[config.mk]
export PLATFORM = asap7
export DESIGN_NAME = seg_mmu_flat
export DESIGN_NICKNAME = d
export VERILOG_FILES = /design/src/rtl/seg_mmu_pkg.sv /design/src/rtl/seg_mmu_if.sv /design/src/rtl/seg_mmu_seg_chk.sv /design/src/rtl/seg_mmu.sv /design/src/flat_wrapper.sv
export SDC_FILE = /design/constraint.sdc
export NUM_CORES = 1
export LEC_CHECK = 0
export ABC_CLOCK_PERIOD_IN_PS = 290
export BUFFER_PORTS_ARGS = -buffer_cell BUFx2_ASAP7_75t_R
export CAP_MARGIN = 20
export CORE_ASPECT_RATIO = 0.7
export CORE_MARGIN = 3
export CORE_UTILIZATION = 25
export CORNER = BC
export DETAILED_ROUTE_END_ITERATION = 6
export GPL_ROUTABILITY_DRIVEN = 0
export PLACE_DENSITY = 0.51
export SYNTH_ARGS = -nofsm -noshare
export SYNTH_HDL_FRONTEND = slang
export SYNTH_SLANG_ARGS = --single-unit
export TNS_END_PERCENT = 5
[constraint.sdc]
# times in ps, capacitances in fF
create_clock -name clk -period 290 [get_ports clk]
set_clock_uncertainty 5 [all_clocks]
set_input_delay 58 -clock clk [delete_from_list [all_inputs] [get_ports clk]]
set_output_delay 58 -clock clk [all_outputs]
set_load 1 [all_outputs]
[src/rtl/seg_mmu_pkg.sv]
// Shared definitions for the segmented MMU: memory-op encodings, FSM states
// and the default legal instruction/data windows.
package mmu_pkg;

   localparam logic [1:0] MEM_IDLE = 2'b00;
   localparam logic [1:0] MEM_RD   = 2'b01;
   localparam logic [1:0] MEM_WR   = 2'b11;

   typedef enum logic [1:0] {
      IDLE  = 2'd0,
      ISSUE = 2'd1,
      WAIT  = 2'd2
   } state_t;

   localparam logic [31:0] IMEM_BASE_DEF  = 32'h0001_0000;
   localparam logic [31:0] IMEM_LIMIT_DEF = 32'h0001_01FF;
   localparam logic [31:0] DMEM_BASE_DEF  = 32'h0001_0200;
   localparam logic [31:0] DMEM_LIMIT_DEF = 32'h0001_02FF;

endpackage

[src/rtl/seg_mmu_if.sv]
// Core, memory-controller and status signals of the segmented MMU.
// slave is the MMU view; master is the view of the core/controller side.
interface seg_mmu_if #(
   parameter int NUM_THRD = 8
);
   localparam int TW = (NUM_THRD > 1) ? $clog2(NUM_THRD) : 1;

   logic [31:0]         i_addr;
   logic                i_rd;
   logic [TW-1:0]       i_trd;
   logic                i_miss;
   logic                i_done;
   logic                i_segfault;

   logic [31:0]         d_addr;
   logic [31:0]         d_wr_data;
   logic                d_rd;
   logic                d_wr;
   logic [TW-1:0]       d_trd;
   logic                d_miss;
   logic                d_done;
   logic                d_segfault;

   logic                ready;
   logic                tx_done;
   logic [1:0]          mem_op;
   logic [63:0]         cpu_addr;
   logic [31:0]         mem_wr_data;

   logic                seg_clr;
   logic [TW-1:0]       seg_clr_trd;
   logic [NUM_THRD-1:0] i_seg_sts;
   logic [NUM_THRD-1:0] d_seg_sts;

   modport slave (
      input  i_addr, i_rd, i_trd, d_addr, d_wr_data, d_rd, d_wr, d_trd,
      input  ready, tx_done, seg_clr, seg_clr_trd,
      output i_miss, i_done, i_segfault, d_miss, d_done, d_segfault,
      output mem_op, cpu_addr, mem_wr_data, i_seg_sts, d_seg_sts
   );

   modport master (
      output i_addr, i_rd, i_trd, d_addr, d_wr_data, d_rd, d_wr, d_trd,
      output ready, tx_done, seg_clr, seg_clr_trd,
      input  i_miss, i_done, i_segfault, d_miss, d_done, d_segfault,
      input  mem_op, cpu_addr, mem_wr_data, i_seg_sts, d_seg_sts
   );

endinterface

[src/rtl/seg_mmu_seg_chk.sv]
// Inclusive window check: flags a valid access whose address lies outside
// [BASE, LIMIT].
module seg_chk #(
   parameter logic [31:0] BASE  = 32'h0000_0000,
   parameter logic [31:0] LIMIT = 32'hFFFF_FFFF
) (
   input  logic [31:0] addr,
   input  logic        vld,
   output logic        fault
);

   assign fault = vld & ((addr < BASE) | (addr > LIMIT));

endmodule

[src/rtl/seg_mmu.sv]
// Segmented MMU: window-checks instruction/data requests and forwards legal
// ones to a single memory controller. Define SEG_MMU_RR_ARB_EN for round-robin.
module seg_mmu
   import mmu_pkg::*;
#(
   parameter int          NUM_THRD   = 8,
   parameter logic [31:0] IMEM_BASE  = IMEM_BASE_DEF,
   parameter logic [31:0] IMEM_LIMIT = IMEM_LIMIT_DEF,
   parameter logic [31:0] DMEM_BASE  = DMEM_BASE_DEF,
   parameter logic [31:0] DMEM_LIMIT = DMEM_LIMIT_DEF
) (
   input logic      clk,
   input logic      rst_n,
   seg_mmu_if.slave bus
);

   state_t              state;
   logic                gnt_d;
   logic                i_fault, d_fault;
   logic                i_req, d_req, pick_d;
   logic [NUM_THRD-1:0] i_set, d_set, clr;

   seg_chk #(.BASE(IMEM_BASE), .LIMIT(IMEM_LIMIT)) u_i_chk (
      .addr  (bus.i_addr),
      .vld   (bus.i_rd),
      .fault (i_fault)
   );

   seg_chk #(.BASE(DMEM_BASE), .LIMIT(DMEM_LIMIT)) u_d_chk (
      .addr  (bus.d_addr),
      .vld   (bus.d_rd | bus.d_wr),
      .fault (d_fault)
   );

   assign bus.i_segfault = i_fault;
   assign bus.d_segfault = d_fault;

   assign i_req = bus.i_rd & ~i_fault;
   assign d_req = (bus.d_rd | bus.d_wr) & ~d_fault;

   // done follows tx_done combinationally so miss can drop in the same cycle
   assign bus.i_done = (state == WAIT) & bus.tx_done & ~gnt_d;
   assign bus.d_done = (state == WAIT) & bus.tx_done & gnt_d;
   assign bus.i_miss = i_req & ~bus.i_done;
   assign bus.d_miss = d_req & ~bus.d_done;

`ifdef SEG_MMU_RR_ARB_EN
   logic last_gnt_d;

   assign pick_d = d_req & (~i_req | ~last_gnt_d);

   always_ff @(posedge clk or negedge rst_n) begin
      if (!rst_n)
         last_gnt_d <= 1'b0;
      else if (state == IDLE && (d_req | i_req))
         last_gnt_d <= pick_d;
   end
`else
   assign pick_d = d_req;
`endif

   always_ff @(posedge clk or negedge rst_n) begin
      if (!rst_n) begin
         state           <= IDLE;
         gnt_d           <= 1'b0;
         bus.mem_op      <= MEM_IDLE;
         bus.cpu_addr    <= '0;
         bus.mem_wr_data <= '0;
      end else begin
         case (state)
            IDLE: begin
               if (d_req | i_req) begin
                  state <= ISSUE;
                  gnt_d <= pick_d;
                  if (pick_d) begin
                     bus.cpu_addr    <= {32'b0, bus.d_addr};
                     bus.mem_op      <= bus.d_wr ? MEM_WR : MEM_RD;
                     bus.mem_wr_data <= bus.d_wr_data;
                  end else begin
                     bus.cpu_addr <= {32'b0, bus.i_addr};
                     bus.mem_op   <= MEM_RD;
                  end
               end
            end
            ISSUE: begin
               if (bus.ready) begin
                  state      <= WAIT;
                  bus.mem_op <= MEM_IDLE;
               end
            end
            WAIT: begin
               if (bus.tx_done)
                  state <= IDLE;
            end
            default: begin
               state      <= IDLE;
               bus.mem_op <= MEM_IDLE;
            end
         endcase
      end
   end

   always_comb begin
      i_set = '0;
      d_set = '0;
      clr   = '0;
      if (i_fault)
         i_set[bus.i_trd] = 1'b1;
      if (d_fault)
         d_set[bus.d_trd] = 1'b1;
      if (bus.seg_clr)
         clr[bus.seg_clr_trd] = 1'b1;
   end

   // a set in the same cycle as a clear of that bit wins
   always_ff @(posedge clk or negedge rst_n) begin
      if (!rst_n) begin
         bus.i_seg_sts <= '0;
         bus.d_seg_sts <= '0;
      end else begin
         bus.i_seg_sts <= (bus.i_seg_sts & ~clr) | i_set;
         bus.d_seg_sts <= (bus.d_seg_sts & ~clr) | d_set;
      end
   end

endmodule

[src/flat_wrapper.sv]
// flat-port wrapper written by rule: the top's interface ports become plain ports
module seg_mmu_flat import mmu_pkg::*;
#(
   parameter int          NUM_THRD   = 8,
   parameter logic [31:0] IMEM_BASE  = IMEM_BASE_DEF,
   parameter logic [31:0] IMEM_LIMIT = IMEM_LIMIT_DEF,
   parameter logic [31:0] DMEM_BASE  = DMEM_BASE_DEF,
   parameter logic [31:0] DMEM_LIMIT = DMEM_LIMIT_DEF
)
  (clk, rst_n, bus_i_addr, bus_i_rd, bus_i_trd, bus_d_addr, bus_d_wr_data, bus_d_rd, bus_d_wr, bus_d_trd, bus_ready, bus_tx_done, bus_seg_clr, bus_seg_clr_trd, bus_i_miss, bus_i_done, bus_i_segfault, bus_d_miss, bus_d_done, bus_d_segfault, bus_mem_op, bus_cpu_addr, bus_mem_wr_data, bus_i_seg_sts, bus_d_seg_sts);
  seg_mmu_if #(.NUM_THRD(NUM_THRD)) bus_i ();
  input logic clk;
  input logic rst_n;
  input wire logic [$bits(bus_i.i_addr)-1:0] bus_i_addr;
  input wire logic [$bits(bus_i.i_rd)-1:0] bus_i_rd;
  input wire logic [$bits(bus_i.i_trd)-1:0] bus_i_trd;
  input wire logic [$bits(bus_i.d_addr)-1:0] bus_d_addr;
  input wire logic [$bits(bus_i.d_wr_data)-1:0] bus_d_wr_data;
  input wire logic [$bits(bus_i.d_rd)-1:0] bus_d_rd;
  input wire logic [$bits(bus_i.d_wr)-1:0] bus_d_wr;
  input wire logic [$bits(bus_i.d_trd)-1:0] bus_d_trd;
  input wire logic [$bits(bus_i.ready)-1:0] bus_ready;
  input wire logic [$bits(bus_i.tx_done)-1:0] bus_tx_done;
  input wire logic [$bits(bus_i.seg_clr)-1:0] bus_seg_clr;
  input wire logic [$bits(bus_i.seg_clr_trd)-1:0] bus_seg_clr_trd;
  output wire logic [$bits(bus_i.i_miss)-1:0] bus_i_miss;
  output wire logic [$bits(bus_i.i_done)-1:0] bus_i_done;
  output wire logic [$bits(bus_i.i_segfault)-1:0] bus_i_segfault;
  output wire logic [$bits(bus_i.d_miss)-1:0] bus_d_miss;
  output wire logic [$bits(bus_i.d_done)-1:0] bus_d_done;
  output wire logic [$bits(bus_i.d_segfault)-1:0] bus_d_segfault;
  output wire logic [$bits(bus_i.mem_op)-1:0] bus_mem_op;
  output wire logic [$bits(bus_i.cpu_addr)-1:0] bus_cpu_addr;
  output wire logic [$bits(bus_i.mem_wr_data)-1:0] bus_mem_wr_data;
  output wire logic [$bits(bus_i.i_seg_sts)-1:0] bus_i_seg_sts;
  output wire logic [$bits(bus_i.d_seg_sts)-1:0] bus_d_seg_sts;
  assign bus_i.i_addr = bus_i_addr;
  assign bus_i.i_rd = bus_i_rd;
  assign bus_i.i_trd = bus_i_trd;
  assign bus_i.d_addr = bus_d_addr;
  assign bus_i.d_wr_data = bus_d_wr_data;
  assign bus_i.d_rd = bus_d_rd;
  assign bus_i.d_wr = bus_d_wr;
  assign bus_i.d_trd = bus_d_trd;
  assign bus_i.ready = bus_ready;
  assign bus_i.tx_done = bus_tx_done;
  assign bus_i.seg_clr = bus_seg_clr;
  assign bus_i.seg_clr_trd = bus_seg_clr_trd;
  assign bus_i_miss = bus_i.i_miss;
  assign bus_i_done = bus_i.i_done;
  assign bus_i_segfault = bus_i.i_segfault;
  assign bus_d_miss = bus_i.d_miss;
  assign bus_d_done = bus_i.d_done;
  assign bus_d_segfault = bus_i.d_segfault;
  assign bus_mem_op = bus_i.mem_op;
  assign bus_cpu_addr = bus_i.cpu_addr;
  assign bus_mem_wr_data = bus_i.mem_wr_data;
  assign bus_i_seg_sts = bus_i.i_seg_sts;
  assign bus_d_seg_sts = bus_i.d_seg_sts;
  seg_mmu #(.NUM_THRD(NUM_THRD), .IMEM_BASE(IMEM_BASE), .IMEM_LIMIT(IMEM_LIMIT), .DMEM_BASE(DMEM_BASE), .DMEM_LIMIT(DMEM_LIMIT)) u_core (.clk(clk), .rst_n(rst_n), .bus(bus_i));
endmodule
[asap7_excerpts/config.mk]
# Some lines of asap7/config.mk
# A value set with ?= is a default, which the design's own settings replace.
export DONT_USE_CELLS          = *x1p*_ASAP7* *xp*_ASAP7*
export DONT_USE_CELLS          += SDF* ICG*
export PLACE_DENSITY ?= 0.60
export MIN_ROUTING_LAYER       ?= M2
export MIN_CLK_ROUTING_LAYER   ?= M4
export MAX_ROUTING_LAYER       ?= M7
[asap7_excerpts/tech.lef]
# Some lines of asap7/lef/asap7_tech_1x_201209.lef
LAYER M1
  TYPE ROUTING ;
  DIRECTION VERTICAL ;
  PITCH 0.036 ;
  WIDTH 0.018 ;
END M1
LAYER M2
  TYPE ROUTING ;
  DIRECTION HORIZONTAL ;
  WIDTH 0.018 ;
  PITCH 0.045 0.036 ;
END M2
LAYER M3
  TYPE ROUTING ;
  DIRECTION VERTICAL ;
  PITCH 0.036 ;
  WIDTH 0.018 ;
END M3
LAYER M4
  TYPE ROUTING ;
  DIRECTION HORIZONTAL ;
  PITCH 0.048 ;
  WIDTH 0.024 ;
END M4
LAYER M5
  TYPE ROUTING ;
  DIRECTION VERTICAL ;
  PITCH 0.048 ;
  WIDTH 0.024 ;
END M5
LAYER M6
  TYPE ROUTING ;
  DIRECTION HORIZONTAL ;
  PITCH 0.064 ;
  WIDTH 0.032 ;
END M6
LAYER M7
  TYPE ROUTING ;
  DIRECTION VERTICAL ;
  PITCH 0.064 ;
  WIDTH 0.032 ;
  TYPE ROUTING ;
  DIRECTION VERTICAL ;
END M7
# Some lines of asap7/lef/asap7sc7p5t_28_R_1x_220121a.lef
SITE asap7sc7p5t
  CLASS CORE ;
  SIZE 0.054 BY 0.270 ;
END asap7sc7p5t
[asap7_excerpts/setRC.tcl]
# Some lines of asap7/setRC.tcl
# kohm/um and fF/um, for estimates until the routed wires are extracted.
set_layer_rc -layer M2 -resistance 4.62311E-02 -capacitance 1.84542E-01
set_layer_rc -layer M3 -resistance 3.63251E-02 -capacitance 1.53955E-01
set_layer_rc -layer M4 -resistance 2.03083E-02 -capacitance 1.89434E-01
set_layer_rc -layer M5 -resistance 1.93005E-02 -capacitance 1.71593E-01
set_layer_rc -layer M6 -resistance 1.18619E-02 -capacitance 1.76146E-01
set_layer_rc -layer M7 -resistance 1.25311E-02 -capacitance 1.47030E-01
set_wire_rc -signal -resistance 3.23151E-02 -capacitance 1.73323E-01
set_wire_rc -clock -resistance 5.13971E-02 -capacitance 1.44549E-01
[asap7_excerpts/cells.lib]
/* Parts of the Liberty data used for synthesis and timing (excerpt, values as in the source). It
   holds, for a selection of cell families, the type with the most instances after synthesis (run
   1). It also covers part of the worst setup path after synthesis (run 1). Some of that path's arcs
   have their delay table, with only the index points near the path's slews and loads. The other
   tables are samples, cut to their first index points. All files have the units and conditions of
   the first. Everything else is left out. */
/* asap7/lib/NLDM/asap7sc7p5t_INVBUF_RVT_FF_nldm_220122.lib.gz */
library (asap7sc7p5t_INVBUF_RVT_FF_nldm_211120) {
  delay_model : table_lookup;
  capacitive_load_unit (1,ff);
  leakage_power_unit : "1pW";
  time_unit : "1ps";
  voltage_unit : "1V";
  nom_temperature : 0;
  nom_voltage : 0.77;
  operating_conditions (PVT_0P77V_0C) {
    process : 1;
    temperature : 0;
    voltage : 0.77;
  }
  lu_table_template (delay_template_7x7_x1) {
    variable_1 : input_net_transition;
    variable_2 : total_output_net_capacitance;
  }
  power_lut_template (power_template_7x7_x1) {
    variable_1 : input_transition_time;
    variable_2 : total_output_net_capacitance;
  }
  cell (BUFx2_ASAP7_75t_R) {
    area : 0.0729;
    leakage_power () {
      value : 86.9786;
    }
    pin (Y) {
      direction : output;
      function : "A";
      timing () {
        related_pin : "A";
        timing_sense : positive_unate;
        timing_type : combinational;
        cell_fall (delay_template_7x7_x1) {
          index_1 ("20, 40");
          index_2 ("5.76, 11.52");
          values ( \
            "24.1683, 31.066", \
            "29.1814, 36.1697" \
          );
        }
      }
    }
    pin (A) {
      direction : input;
      capacitance : 0.577042;
    }
  }
  cell (INVx1_ASAP7_75t_R) {
    area : 0.04374;
    leakage_power () {
      value : 32.6162;
    }
    pin (Y) {
      direction : output;
      function : "!A";
      internal_power () {
        related_pin : "A";
        rise_power (power_template_7x7_x1) {
          index_1 ("5, 10");
          index_2 ("0.72, 1.44");
          values ( \
            "0.156114, 0.160783", \
            "0.150311, 0.153121" \
          );
        }
      }
    }
    pin (A) {
      direction : input;
      capacitance : 0.683716;
    }
  }
}
/* asap7/lib/NLDM/asap7sc7p5t_SIMPLE_RVT_FF_nldm_211120.lib.gz */
library (asap7sc7p5t_SIMPLE_RVT_FF_nldm_250407) {
  lu_table_template (delay_template_7x7) {
    variable_1 : input_net_transition;
    variable_2 : total_output_net_capacitance;
  }
  cell (NAND2x1_ASAP7_75t_R) {
    area : 0.08748;
    cell_leakage_power : 73.0228;
    leakage_power () {
      value : 73.0228;
    }
    pin (Y) {
      direction : output;
      function : "(!A) + (!B)";
    }
    pin (A) {
      direction : input;
      capacitance : 1.07898;
    }
    pin (B) {
      direction : input;
      capacitance : 1.08055;
    }
  }
  cell (NOR2x1_ASAP7_75t_R) {
    area : 0.08748;
    pin (Y) {
      direction : output;
      function : "(!A * !B)";
      timing () {
        related_pin : "B";
        timing_sense : negative_unate;
        timing_type : combinational;
        cell_rise (delay_template_7x7) {
          index_1 ("5, 10, 20");
          index_2 ("0.72, 1.44");
          values ( \
            "5.97304, 7.93538", \
            "7.35075, 9.4301", \
            "9.11875, 11.9025" \
          );
        }
      }
    }
    pin (A) {
      direction : input;
      capacitance : 1.08944;
    }
    pin (B) {
      direction : input;
      capacitance : 1.10419;
    }
  }
  cell (OR5x1_ASAP7_75t_R) {
    area : 0.11664;
    pin (Y) {
      direction : output;
      function : "(A) + (B) + (C) + (D) + (E)";
      timing () {
        related_pin : "B";
        timing_sense : positive_unate;
        timing_type : combinational;
        cell_fall (delay_template_7x7) {
          index_1 ("20, 40");
          index_2 ("2.88, 5.76");
          values ( \
            "38.9584, 47.469", \
            "43.0967, 51.6327" \
          );
        }
      }
      timing () {
        related_pin : "E";
        timing_sense : positive_unate;
        timing_type : combinational;
        cell_fall (delay_template_7x7) {
          index_1 ("5, 10");
          index_2 ("2.88, 5.76");
          values ( \
            "39.835, 48.3359", \
            "40.6736, 49.1681" \
          );
        }
      }
    }
    pin (A) {
      direction : input;
      capacitance : 0.56734;
    }
    pin (B) {
      direction : input;
      capacitance : 0.522478;
    }
    pin (C) {
      direction : input;
      capacitance : 0.520474;
    }
    pin (D) {
      direction : input;
      capacitance : 0.52088;
    }
    pin (E) {
      direction : input;
      capacitance : 0.561649;
    }
  }
}
/* asap7/lib/NLDM/asap7sc7p5t_SEQ_RVT_FF_nldm_220123.lib */
library (asap7sc7p5t_SEQ_RVT_FF_nldm_220123) {
  power_lut_template (passive_power_template_7x1) {
    variable_1 : input_transition_time;
  }
  cell (DFFASRHQNx1_ASAP7_75t_R) {
    area : 0.37908;
    leakage_power () {
      value : 190.671;
    }
    pin (QN) {
      direction : output;
      function : "IQN";
    }
    pin (CLK) {
      direction : input;
      capacitance : 0.503152;
      internal_power () {
        when : "(!D * !RESETN * !SETN * !QN)";
        rise_power (passive_power_template_7x1) {
          index_1 ("5, 10");
          values ( \
            "0.3345, 0.32966" \
          );
        }
      }
    }
    pin (D) {
      direction : input;
      capacitance : 0.623429;
    }
    pin (RESETN) {
      direction : input;
      capacitance : 0.802909;
    }
    pin (SETN) {
      direction : input;
      capacitance : 1.16446;
    }
    ff (IQN,IQNN) {
      clear : "!SETN";
      clocked_on : "CLK";
      next_state : "!D";
      preset : "!RESETN";
    }
  }
}
## Cells and area after synthesis (run 1), for the excerpt's cell types

Cells by type:

| library cell | count | area (um2) |
|---|---|---|
| INVx1 | 108 | 4.724 |
| DFFASRHQNx1 | 85 | 32.222 |
| NAND2x1 | 47 | 4.112 |
| BUFx2 | 38 | 2.770 |
| OR5x1 | 5 | 0.583 |
| NOR2x1 | 5 | 0.437 |
| types not in the excerpt (18) | 136 | 13.866 |
| all cells | 424 | 58.714 |

## Cell delays on the worst setup path before layout (run 1)

No wires, ideal clock.

- Kind: input -> output
- Arrival at the input port: 58.0 ps

Arc by arc:

| library cell | timing arc | edge in and out | slew at the input (ps) | fanout | output load (fF) | arc delay (ps) |
|---|---|---|---|---|---|---|
| OR4x1 | D -> Y | fall -> fall | 0.0 | 1 | 0.56 | 24.0 |
| OR5x1 | E -> Y | fall -> fall | 9.1 | 4 | 3.13 | 41.3 |
| OR5x1 | B -> Y | fall -> fall | 23.8 | 4 | 2.99 | 40.1 |
| BUFx2 | A -> Y | fall -> fall | 23.2 | 10 | 6.30 | 25.6 |
| NOR2x1 | B -> Y | fall -> rise | 18.8 | 1 | 1.00 | 10.0 |

- Data arrival time: 199.0 ps
- Required time: 227.0 ps
- Slack: 28.0 ps

==> impl_metrics.py, run 1 <==
metrics = {
    "clock_tree": {
        "cts_resized": 0,
        "cts_buffers": 9,
        "postCtsSetupRepairBufs": 0,
        "cts_tree": "built",
        "path_clk_slew_ps": 21,
        "holdBufCountCts": 0,
        "cts_sinks": 85,
        "cts_root_buf": "BUFx4",
        "clockBufferDepth": 2,
        "clock_latency_ps": 50,
        "htree_num_levels": 3,
    },
    "drt": {
        "vias_per_cell": 5.816,
        "wl_m4_um": 240,
        "wl_m3_um": 816,
        "drt-initial-drc-count": 103,
        "wl_m2_um": 557,
        "drc_errors": 0,
        "final_antenna_net_count": 0,
        "first_pass_iters": 4,
        "vias": 4717,
        "wl_per_cell_um": 2.459,
        "drt-total-wl_mm": 1.994,
    },
    "worst_setup_path": {
        "worstPathMaxFanout": 5,
        "crit_start": "bus_d_addr[22]",
        "regToRegStartpoint": "u_core.state[0]$_DFFE_PN0P_",
        "r2r-end": "u_core.bus.mem_wr_data[31]$_DFFE_PN0P_",
        "start_kind": "input pin",
        "worstPathArrival_ps": 215,
        "r2r_slack_ps": 75,
        "criticalPathCategory": "in -> out",
        "reg2reg_depth": 5,
        "crit_path_end_kind": "output port",
        "cp.required_ps": 227,
    },
    "timing": {
        "worst_pin_slew_ps": 97.31,
        "rsz0062_at_grt": "false",
        "finalMaxSlewViolations": 0,
        "timing.final.crit_share_pct": 95.75,
        "setup_viol": 0,
        "max_freq_mhz": 3601,
        "max_slew_margin_pct": 69.59,
        "setup_tns_ps": 0,
        "report.final.hold_viol_count": 0,
        "layout_min_cycle_time_ps": 277.7,
    },
    "synth": {
        "avgSynthCellArea_sq_um": 0.1385,
        "synth_top_cell_by_area": "DFFASRHQNx1",
        "syn_area_sq_um": 58.71,
        "synthCells": 424,
        "ys_seq_elements": 85,
        "yosysWarnings": 1,
        "ys_types": 24,
        "synthTopCellsByArea": "DFFASRHQNx1 55%, INVx1 8.0%, NAND2x1 7.0%",
        "netlist.area_leader.share_pct": 54.88,
        "ys_seq_area_share_pct": 54.88,
    },
    "die": {
        "fp-row-count": 46,
        "die_h_um": 18.82,
        "core_area_sq_um": 226.7,
        "fp.dieW_um": 24.32,
        "io_pins": 233,
        "start_util_pct": 25.90,
        "die_area_sq_um": 457.7,
    },
    "power_and_ir_drop": {
        "power_density_mw_per_mm2": 9567,
        "p_leak_nw": 44.10,
        "vdd_drop_max_mv": 3.421,
        "p_total_w": 0.0007671,
    },
    "run": {
        "maxCapViolCount": 0,
    },
    "placed_design": {
        "dpl_cell_area_sq_um": 78.48,
        "hpwl_mm": 1.733,
        "dp.cells": 795,
        "port_buffers": 200,
    },
    "global_route": {
        "grt_max_degree": 27,
        "grt_first_pass_wirelength_mm": 2.882,
        "grt_pass1_vias": 4662,
        "gr-total-overflow": 0,
        "grt.total_usage_pct": 5.229,
    },
    "finish": {
        "regArea_sq_um": 32.22,
        "drive_gt1_share_pct": 40.47,
        "utilization_pct": 35.37,
        "layout.cells.non_filler": 811,
        "n_fill_cell": 1147,
        "num_antenna_cells": 0,
        "stdcell_area_sq_um": 80.19,
        "multiInputGateArea_sq_um": 18.05,
        "nets": 827,
        "syn_to_final_growth_pct": 36.58,
    },
    "status": {
        "status": "finished, final reports clean",
    },
    "min_path": {
        "hold_path_class": "in -> async",
    },
}
==> registers in the layout, summed over array words and instances (netlist names) <==
name / count
u_core.bus.mem_op: 2
u_core.bus.d_seg_sts: 8
u_core.bus.i_seg_sts: 8
u_core.gnt_d: 1
u_core.bus.mem_wr_data: 32
u_core.bus.cpu_addr: 32
u_core.state: 2
==> report_power, final <==
part	switching [W]	total, W	internal [W]
Combinational	0.0000666	0.000126	0.0000592
Sequential	0.00000460	0.000361	0.000356
Clock	0.000168	0.000280	0.000112
==> routing by layer <==
layer / vias up / global-route usage (%) / share of wire (%)
M2: 2392 / 7.863 / 28
M5: 0 / 5.706 / 19
M4: 212 / 3.682 / 12
M6: 0 / 0 / 0
M7: - / 0 / 0
M1: 1757 / - / -
M3: 356 / 9.059 / 41
==> final cells by class <==
type                       instances  share of cell area, %
clock buffer                      10                  1.436
inverter                         108                  5.891
clock inverter                     6                 0.6909
sequential                        85                  40.18
tie                              117                  6.382
tap                               92                  3.345
multi-input combinational        183                  22.51
timing repair buffer             210                  19.56
==> critical path: stages <==
cell    delay [ps]
BUFx2           11
OR4x1           27
OR5x1           43
OR5x1           46
NOR2x1          10
BUFx2           17
==> metrics by stage <==
| step | hold WS (ps) | setup slack (ps) |
|---|---|---|
| floorplan | 31.03 | 28.03 |
| global placement | 32.65 | 7.854 |
| detailed placement | 33.13 | 6.531 |
| CTS | 10.02 | 12.16 |
| global route | 6.295 | 7.186 |
| finish | 10.16 | 12.33 |
==> Yosys cell counts <==
library cell / number
NOR3x1: 1
NAND2x1: 47
TIELOx1: 1
AO32x1: 17
OA22x2: 1
AO21x1: 4
AND2x2: 23
INVx1: 108
AO221x1: 1
BUFx6f: 3
DFFASRHQNx1: 85
OR5x1: 5
OA21x2: 32
TIEHIx1: 1
BUFx2: 38
AOI21x1: 10
NOR2x1: 5
OA211x2: 8
OR4x1: 10
OAI21x1: 1
BUFx3: 5
OR3x1: 13
AND3x1: 3
AND4x1: 2
==> worst max path at each step <==
stage,end,slack [ps],depth (start not counted)
floorplan,bus_d_miss,28,5
global placement,u_core.bus.mem_wr_data[31]$_DFFE_PN0P_,8,8
detailed placement,u_core.bus.mem_wr_data[28]$_DFFE_PN0P_,7,8
CTS,bus_d_miss,12,6
global route,bus_d_miss,7,6
finish,bus_d_miss,12,6
==> cell usage in the layout (no fill, tap or decap), types with 2 or more instances in the layout <==
| cell | n |
|---|---|
| BUFx2 | 200 |
| TIELOx1 | 32 |
| OR4x1 | 9 |
| DFFASRHQNx1 | 85 |
| AND3x1 | 3 |
| TIEHIx1 | 85 |
| NOR2x1 | 5 |
| AOI21x1 | 10 |
| BUFx3 | 6 |
| OR5x1 | 5 |
| INVx5 | 3 |
| AO21x1 | 4 |
| AND2x2 | 23 |
| BUFx6f | 4 |
| AND4x1 | 2 |
| OR3x1 | 13 |
| INVx1 | 108 |
| NAND2x1 | 47 |
| BUFx4 | 9 |
| OA21x2 | 32 |
| OA211x2 | 8 |
| INVx4 | 2 |
| AO32x1 | 17 |
==> kinds of logic (layout without fill, tap and decap cells) <==
logic type	count (synthesis)	in the layout	synth area share, %
buf+inv	154	334	14.25
simple gates	109	109	16.91
flops	85	85	54.88
compound gates	74	74	13.81
other cells	2	117	0.1490
No activity file was read; power rests on OpenSTA's default activity.
==> run 2: changes to the inputs <==
Settings changed: ABC_CLOCK_PERIOD_IN_PS 290 to 340, HOLD_SLACK_MARGIN from default to 3.0.
Clock period 290 ps to 340 ps, I/O delays scaled along.
==> impl_metrics.py, run 2 (synthesized netlist as in run 1, its figures left out) <==
metrics = {
    "clock_tree": {
        "path_clk_slew_ps": 22,
        "htree_num_levels": 3,
        "cts_root_buf": "BUFx4",
        "cts_tree": "built",
        "clockBufferDepth": 2,
        "holdBufCountCts": 0,
        "cts_sinks": 85,
        "cts_resized": 0,
        "clock_latency_ps": 50,
        "cts_buffers": 9,
        "postCtsSetupRepairBufs": 0,
    },
    "timing": {
        "max_freq_mhz": 3354,
        "layout_min_cycle_time_ps": 298.1,
        "hold_ws_ps": 24.19,
        "setup_viol": 0,
        "finalMaxSlewViolations": 0,
        "report.final.hold_viol_count": 0,
        "setup_tns_ps": 0,
        "rsz0062_at_grt": "false",
        "max_slew_margin_pct": 56.51,
        "timing.final.crit_share_pct": 87.69,
        "worst_pin_slew_ps": 139.2,
    },
    "placed_design": {
        "dpl_cell_area_sq_um": 78.05,
        "hpwl_mm": 1.717,
        "dp.cells": 792,
        "port_buffers": 200,
    },
    "finish": {
        "layout.cells.non_filler": 808,
        "num_antenna_cells": 0,
        "n_fill_cell": 1160,
        "final_cell_mix": "200 x BUFx2, 108 x INVx1, 85 x DFFASRHQNx1, 85 x TIEHIx1, 47 x NAND2x1",
        "top_regs": "u_core.bus.cpu_addr: 32 flops, u_core.bus.mem_wr_data: 32 flops",
        "syn_to_final_growth_pct": 36.70,
        "nets": 824,
        "mostFrequentLayoutCell": "BUFx2",
        "drive_gt1_share_pct": 40.22,
        "stdcell_area_sq_um": 80.26,
    },
    "worst_setup_path": {
        "crit_slowest_cell": "OR5x1",
        "r2r-end": "u_core.bus.mem_wr_data[11]$_DFFE_PN0P_",
        "reg2reg_depth": 5,
        "r2r_slack_ps": 117,
        "worstPathArrival_ps": 225,
        "crit_path_end_kind": "output port",
        "cp.required_ps": 267,
        "cpPeakStageDelay_ps": 47,
        "worstPathMaxFanout": 5,
        "criticalPathCategory": "in -> out",
        "worstPathCellList": "BUFx2 -> OR4x1 -> OR5x1 -> OR5x1 -> NOR2x1 -> BUFx2",
        "regToRegStartpoint": "u_core.state[0]$_DFFE_PN0P_",
        "start_kind": "input pin",
    },
    "drt": {
        "drt-initial-drc-count": 76,
        "vias": 4645,
        "drc_errors": 0,
        "vias_per_cell": 5.749,
        "final_antenna_net_count": 0,
        "wl_per_cell_um": 2.470,
        "drt-total-wl_mm": 1.996,
        "first_pass_iters": 2,
    },
    "die": {
        "io_pins": 233,
        "fp.dieW_um": 24.32,
        "core_area_sq_um": 226.7,
        "die_area_sq_um": 457.7,
        "fp-row-count": 46,
        "die_h_um": 18.82,
        "start_util_pct": 25.90,
    },
    "global_route": {
        "grt_first_pass_wirelength_mm": 2.920,
        "grt.total_usage_pct": 5.248,
        "grt_pass1_vias": 4783,
        "grt_max_degree": 41,
        "gr-total-overflow": 0,
    },
    "power_and_ir_drop": {
        "p_total_w": 0.0006456,
        "p_leak_nw": 43.31,
        "power_density_mw_per_mm2": 8043,
        "vdd_drop_max_mv": 2.336,
    },
    "run": {
        "maxCapViolCount": 0,
    },
    "min_path": {
        "min-delay-start": "bus_d_wr",
        "hold_path_class": "in -> reg",
        "worstHoldPathCells": 2,
        "hold_end": "u_core.bus.mem_op[1]$_DFFE_PN0P_",
    },
    "status": {
        "status": "finished, final reports clean",
    },
}
==> run 2: changes by cell type in the layout (fill, tap and decap cells not counted), sizes merged <==
cell / change
INV: -2
BUF: -4
CKINVDC: +3
==> run 2: how the worst max path moves through the flow <==
stage	startpoint	endpoint	slack, ps	cells past startpoint
after global placement	bus_d_addr[28]	u_core.bus.mem_wr_data[13]$_DFFE_PN0P_	38	8
after floorplan	bus_d_addr[22]	bus_d_miss	58	5
after detailed placement	bus_d_addr[28]	u_core.bus.mem_wr_data[8]$_DFFE_PN0P_	33	8
final	bus_d_addr[22]	bus_d_miss	42	6
after global routing	bus_d_addr[22]	bus_d_miss	37	6
after CTS	bus_d_addr[22]	bus_d_miss	40	6
==> run 2: metrics by stage <==
step                      setup WS [ps]  util (%)
after CTS                         40.39     35.41
final                             41.87     35.41
after global placement            38.04     34.43
after detailed placement          32.76     34.43
after floorplan                   58.03         -
after global routing              36.82     35.41
==> run 2: cell type report <==
| class | instances | area [sq um] | share of cell area [%] |
|---|---|---|---|
| sequential | 85 | 32.22 | 40.15 |
| tie | 117 | 5.118 | 6.376 |
| clock buffer | 9 | 0.9185 | 1.144 |
| clock inverter | 7 | 1.298 | 1.617 |
| multi-input combinational | 183 | 18.05 | 22.49 |
| timing repair buffer | 207 | 15.25 | 19.00 |
| tap | 92 | 2.683 | 3.342 |
| inverter | 108 | 4.724 | 5.886 |
==> run 2: metal layers <==
| layer | part of all wire, % | vias up | track usage [%] | wire [um] |
|---|---|---|---|---|
| M4 | 12 | 209 | 3.632 | 231 |
| M1 | - | 1751 | - | - |
| M6 | 0 | 0 | 0 | 0 |
| M5 | 18 | 0 | 5.373 | 359 |
| M7 | 0 | - | 0 | 0 |
| M2 | 28 | 2354 | 7.899 | 558 |
| M3 | 42 | 331 | 9.397 | 846 |
==> run 2: power breakdown <==
| part | total, W | internal, W | switching (W) |
|---|---|---|---|
| Clock | 0.000231 | 0.0000795 | 0.000152 |
| Sequential | 0.000308 | 0.000304 | 0.00000385 |
| Combinational | 0.000106 | 0.0000497 | 0.0000566 |
| Total | 0.000646 | 0.000433 | 0.000212 |
==> run 2: worst max-delay path: cells and delay by family <==
kind / cells / cell delay (ps)
buffers and inverters: 2 / 27
and+or+nand+nor: 4 / 128
==> run 3: changes to the inputs <==
Settings changed: ABC_AREA from default to 1, CAP_MARGIN 20 to default, PLACE_DENSITY 0.51 to 0.5.
==> impl_metrics.py, run 3 <==
metrics = {
    "clock_tree": {
        "holdBufCountCts": 0,
        "cts_tree": "built",
        "cts_resized": 0,
        "htree_num_levels": 3,
        "cts_root_buf": "BUFx4",
        "postCtsSetupRepairBufs": 0,
        "cts_sinks": 85,
        "path_clk_slew_ps": 22,
        "clockBufferDepth": 2,
        "clock_latency_ps": 49,
        "cts_buffers": 9,
    },
    "worst_setup_path": {
        "crit_family": "simple AND/OR/NAND/NOR gates",
        "cp.required_ps": 267,
        "crit_slowest_cell": "NAND3x2",
        "r2r-end": "u_core.bus.cpu_addr[2]$_DFFE_PN0P_",
        "critPathBufInv": 3,
        "start_kind": "input pin",
        "r2r_slack_ps": 125,
        "worstPathMaxFanout": 11,
        "regToRegStartpoint": "u_core.state[0]$_DFFE_PN0P_",
        "worstPathCellList": "BUFx2 -> INVx2 -> NAND2x2 -> NOR2x2 -> NAND2x2 -> NOR2x2 -> NAND3x2 -> NOR2x1 -> BUFx2",
        "worstPathArrival_ps": 189,
        "criticalPathCategory": "in -> out",
        "reg2reg_depth": 5,
        "crit_path_end_kind": "output port",
        "cpPeakStageDelay_ps": 30,
    },
    "power_and_ir_drop": {
        "vdd_drop_max_mv": 2.455,
        "power_density_mw_per_mm2": 6949,
        "p_leak_nw": 42.71,
    },
    "timing": {
        "layout_min_cycle_time_ps": 262.1,
        "hold_ws_ps": 22.37,
        "setup_tns_ps": 0,
        "worst_pin_slew_ps": 115.5,
        "finalMaxSlewViolations": 0,
        "timing.final.crit_share_pct": 77.10,
        "setup_viol": 0,
        "report.final.hold_viol_count": 0,
        "rsz0062_at_grt": "false",
        "max_freq_mhz": 3815,
        "max_slew_margin_pct": 63.90,
    },
    "global_route": {
        "gr-total-overflow": 0,
        "grt_pass1_vias": 4671,
        "grt_max_degree": 37,
        "grt.total_usage_pct": 5.239,
        "grt_first_pass_wirelength_mm": 3.091,
    },
    "finish": {
        "syn_to_final_growth_pct": 31.21,
        "nets": 874,
        "utilization_pct": 33.62,
        "drive_gt1_share_pct": 40.34,
        "top_regs": "u_core.bus.cpu_addr: 32 flops, u_core.bus.mem_wr_data: 32 flops",
        "num_antenna_cells": 0,
        "mostFrequentLayoutCell": "BUFx2",
        "final_cell_mix": "200 x BUFx2, 100 x INVx1, 85 x DFFASRHQNx1, 85 x TIEHIx1, 51 x AND3x1",
        "n_fill_cell": 1319,
    },
    "die": {
        "core_area_sq_um": 255.0,
        "start_util_pct": 25.62,
        "fp-row-count": 49,
        "die_h_um": 19.53,
        "fp.dieW_um": 25.32,
        "die_area_sq_um": 494.5,
        "io_pins": 233,
    },
    "synth": {
        "async_flop_share_pct": 100.0,
        "avgSynthCellArea_sq_um": 0.1367,
        "netlist.area_leader.share_pct": 49.31,
        "ys_seq_elements": 85,
        "synth_common_cells": "100 x INVx1, 85 x DFFASRHQNx1, 51 x AND3x1, 38 x BUFx2, 35 x AND2x2",
        "ys_seq_area_share_pct": 49.31,
        "ys_types": 31,
        "synth_most_common_cell": "INVx1",
        "yosysWarnings": 1,
        "synthTopCellsByArea": "DFFASRHQNx1 49%, AND3x1 6.8%, INVx1 6.7%",
        "synth_top_cell_by_area": "DFFASRHQNx1",
        "synth_ff_type": "DFFASRHQNx1",
        "syn_area_sq_um": 65.35,
        "synthCells": 478,
    },
    "drt": {
        "wl_m4_um": 320,
        "drt-total-wl_mm": 2.167,
        "vias": 4973,
        "first_pass_iters": 4,
        "wl_m3_um": 782,
        "drt-initial-drc-count": 109,
        "wl_per_cell_um": 2.508,
        "final_antenna_net_count": 0,
        "drc_errors": 0,
        "vias_per_cell": 5.756,
        "wl_m2_um": 699,
    },
    "placed_design": {
        "hpwl_mm": 1.816,
        "port_buffers": 200,
    },
    "min_path": {
        "hold_path_class": "in -> async",
    },
    "run": {
        "maxCapViolCount": 0,
    },
    "status": {
        "status": "finished, final reports clean",
    },
}
[run 3: cell types whose count changed after synthesis, sizes merged, moves of 12 or more]
cell	before	now
OAI21	1	13
AND3	3	51
AO21	4	33
OR3	13	1
AND2	23	36
NAND2	47	26
OA21	32	0
NOR2	5	30
[run 3: per-stage QoR]
step	setup slack, ps	area, sq um	std cells	power [W]
6_report	77.85	85.75	864	0.0005958
3_5_place_dp	47.75	84.02	848	0.0003815
4_1_cts	74.71	85.75	864	0.0006075
3_3_place_gp	53.11	84.02	848	0.0003813
5_1_grt	70.74	85.75	864	0.0006260
2_1_floorplan	112.9	70.38	593	0.0003219
[run 3: worst max-delay path by stage]
stage                                            from                                endpoint  slack [ps]  cells after the start
after floorplan                        bus_d_addr[25]                              bus_d_miss         113                      8
after global placement                 bus_d_addr[25]  u_core.bus.mem_wr_data[31]$_DFFE_PN0P_          53                     10
after detailed placement               bus_d_addr[25]  u_core.bus.mem_wr_data[24]$_DFFE_PN0P_          48                     10
after CTS                              bus_d_addr[25]                              bus_d_miss          75                      9
after global routing      u_core.state[1]$_DFFE_PN0P_                              bus_d_miss          71                      5
final                                  bus_d_addr[25]                              bus_d_miss          78                      9
[run 3: cells by family (layout without fill, tap and decap cells)]
logic type | count (synthesis) | in the layout | share of synthesized area (%)
buf+inv | 156 | 329 | 14.26
compound gates | 71 | 71 | 11.87
flops | 85 | 85 | 49.31
simple gates | 164 | 164 | 24.43
other cells | 2 | 117 | 0.1339
[run 3: area by class of cell]
type	count	area, sq um	share of cell area (%)
flip-flops and latches	85	32.22	37.58
multi-input cells	235	23.72	27.67
repair buffers	205	15.13	17.65
tie cells	117	5.118	5.968
inverters	108	4.972	5.798
well taps	98	2.858	3.333
clock buffers	9	0.9185	1.071
clock inverters	7	0.8019	0.9352
[run 3: routing by layer]
layer / vias to the layer above / share of wire (%) / global-route usage [%]
M7: - / 0 / 0
M2: 2526 / 32 / 9.447
M4: 176 / 15 / 4.242
M1: 1914 / - / -
M3: 353 / 36 / 7.885
M5: 4 / 17 / 4.986
M6: 0 / 0 / 0
[run 3: worst register-to-register path, stage by stage, from the launching register on]
cell	delay, ps
DFFASRHQNx1	52
AND2x6	29
NAND2x2	68
BUFx6f	31
NAND2x1	12
OAI21x1	6
[run 3: where the power goes]
part	total [W]	internal [W]	leakage, nW	switching, W
Sequential	0.000252	0.000248	8.86	0.00000382
Combinational	0.000121	0.0000550	32.7	0.0000664
Clock	0.000223	0.0000765	1.12	0.000146
Total	0.000596	0.000379	42.7	0.000217
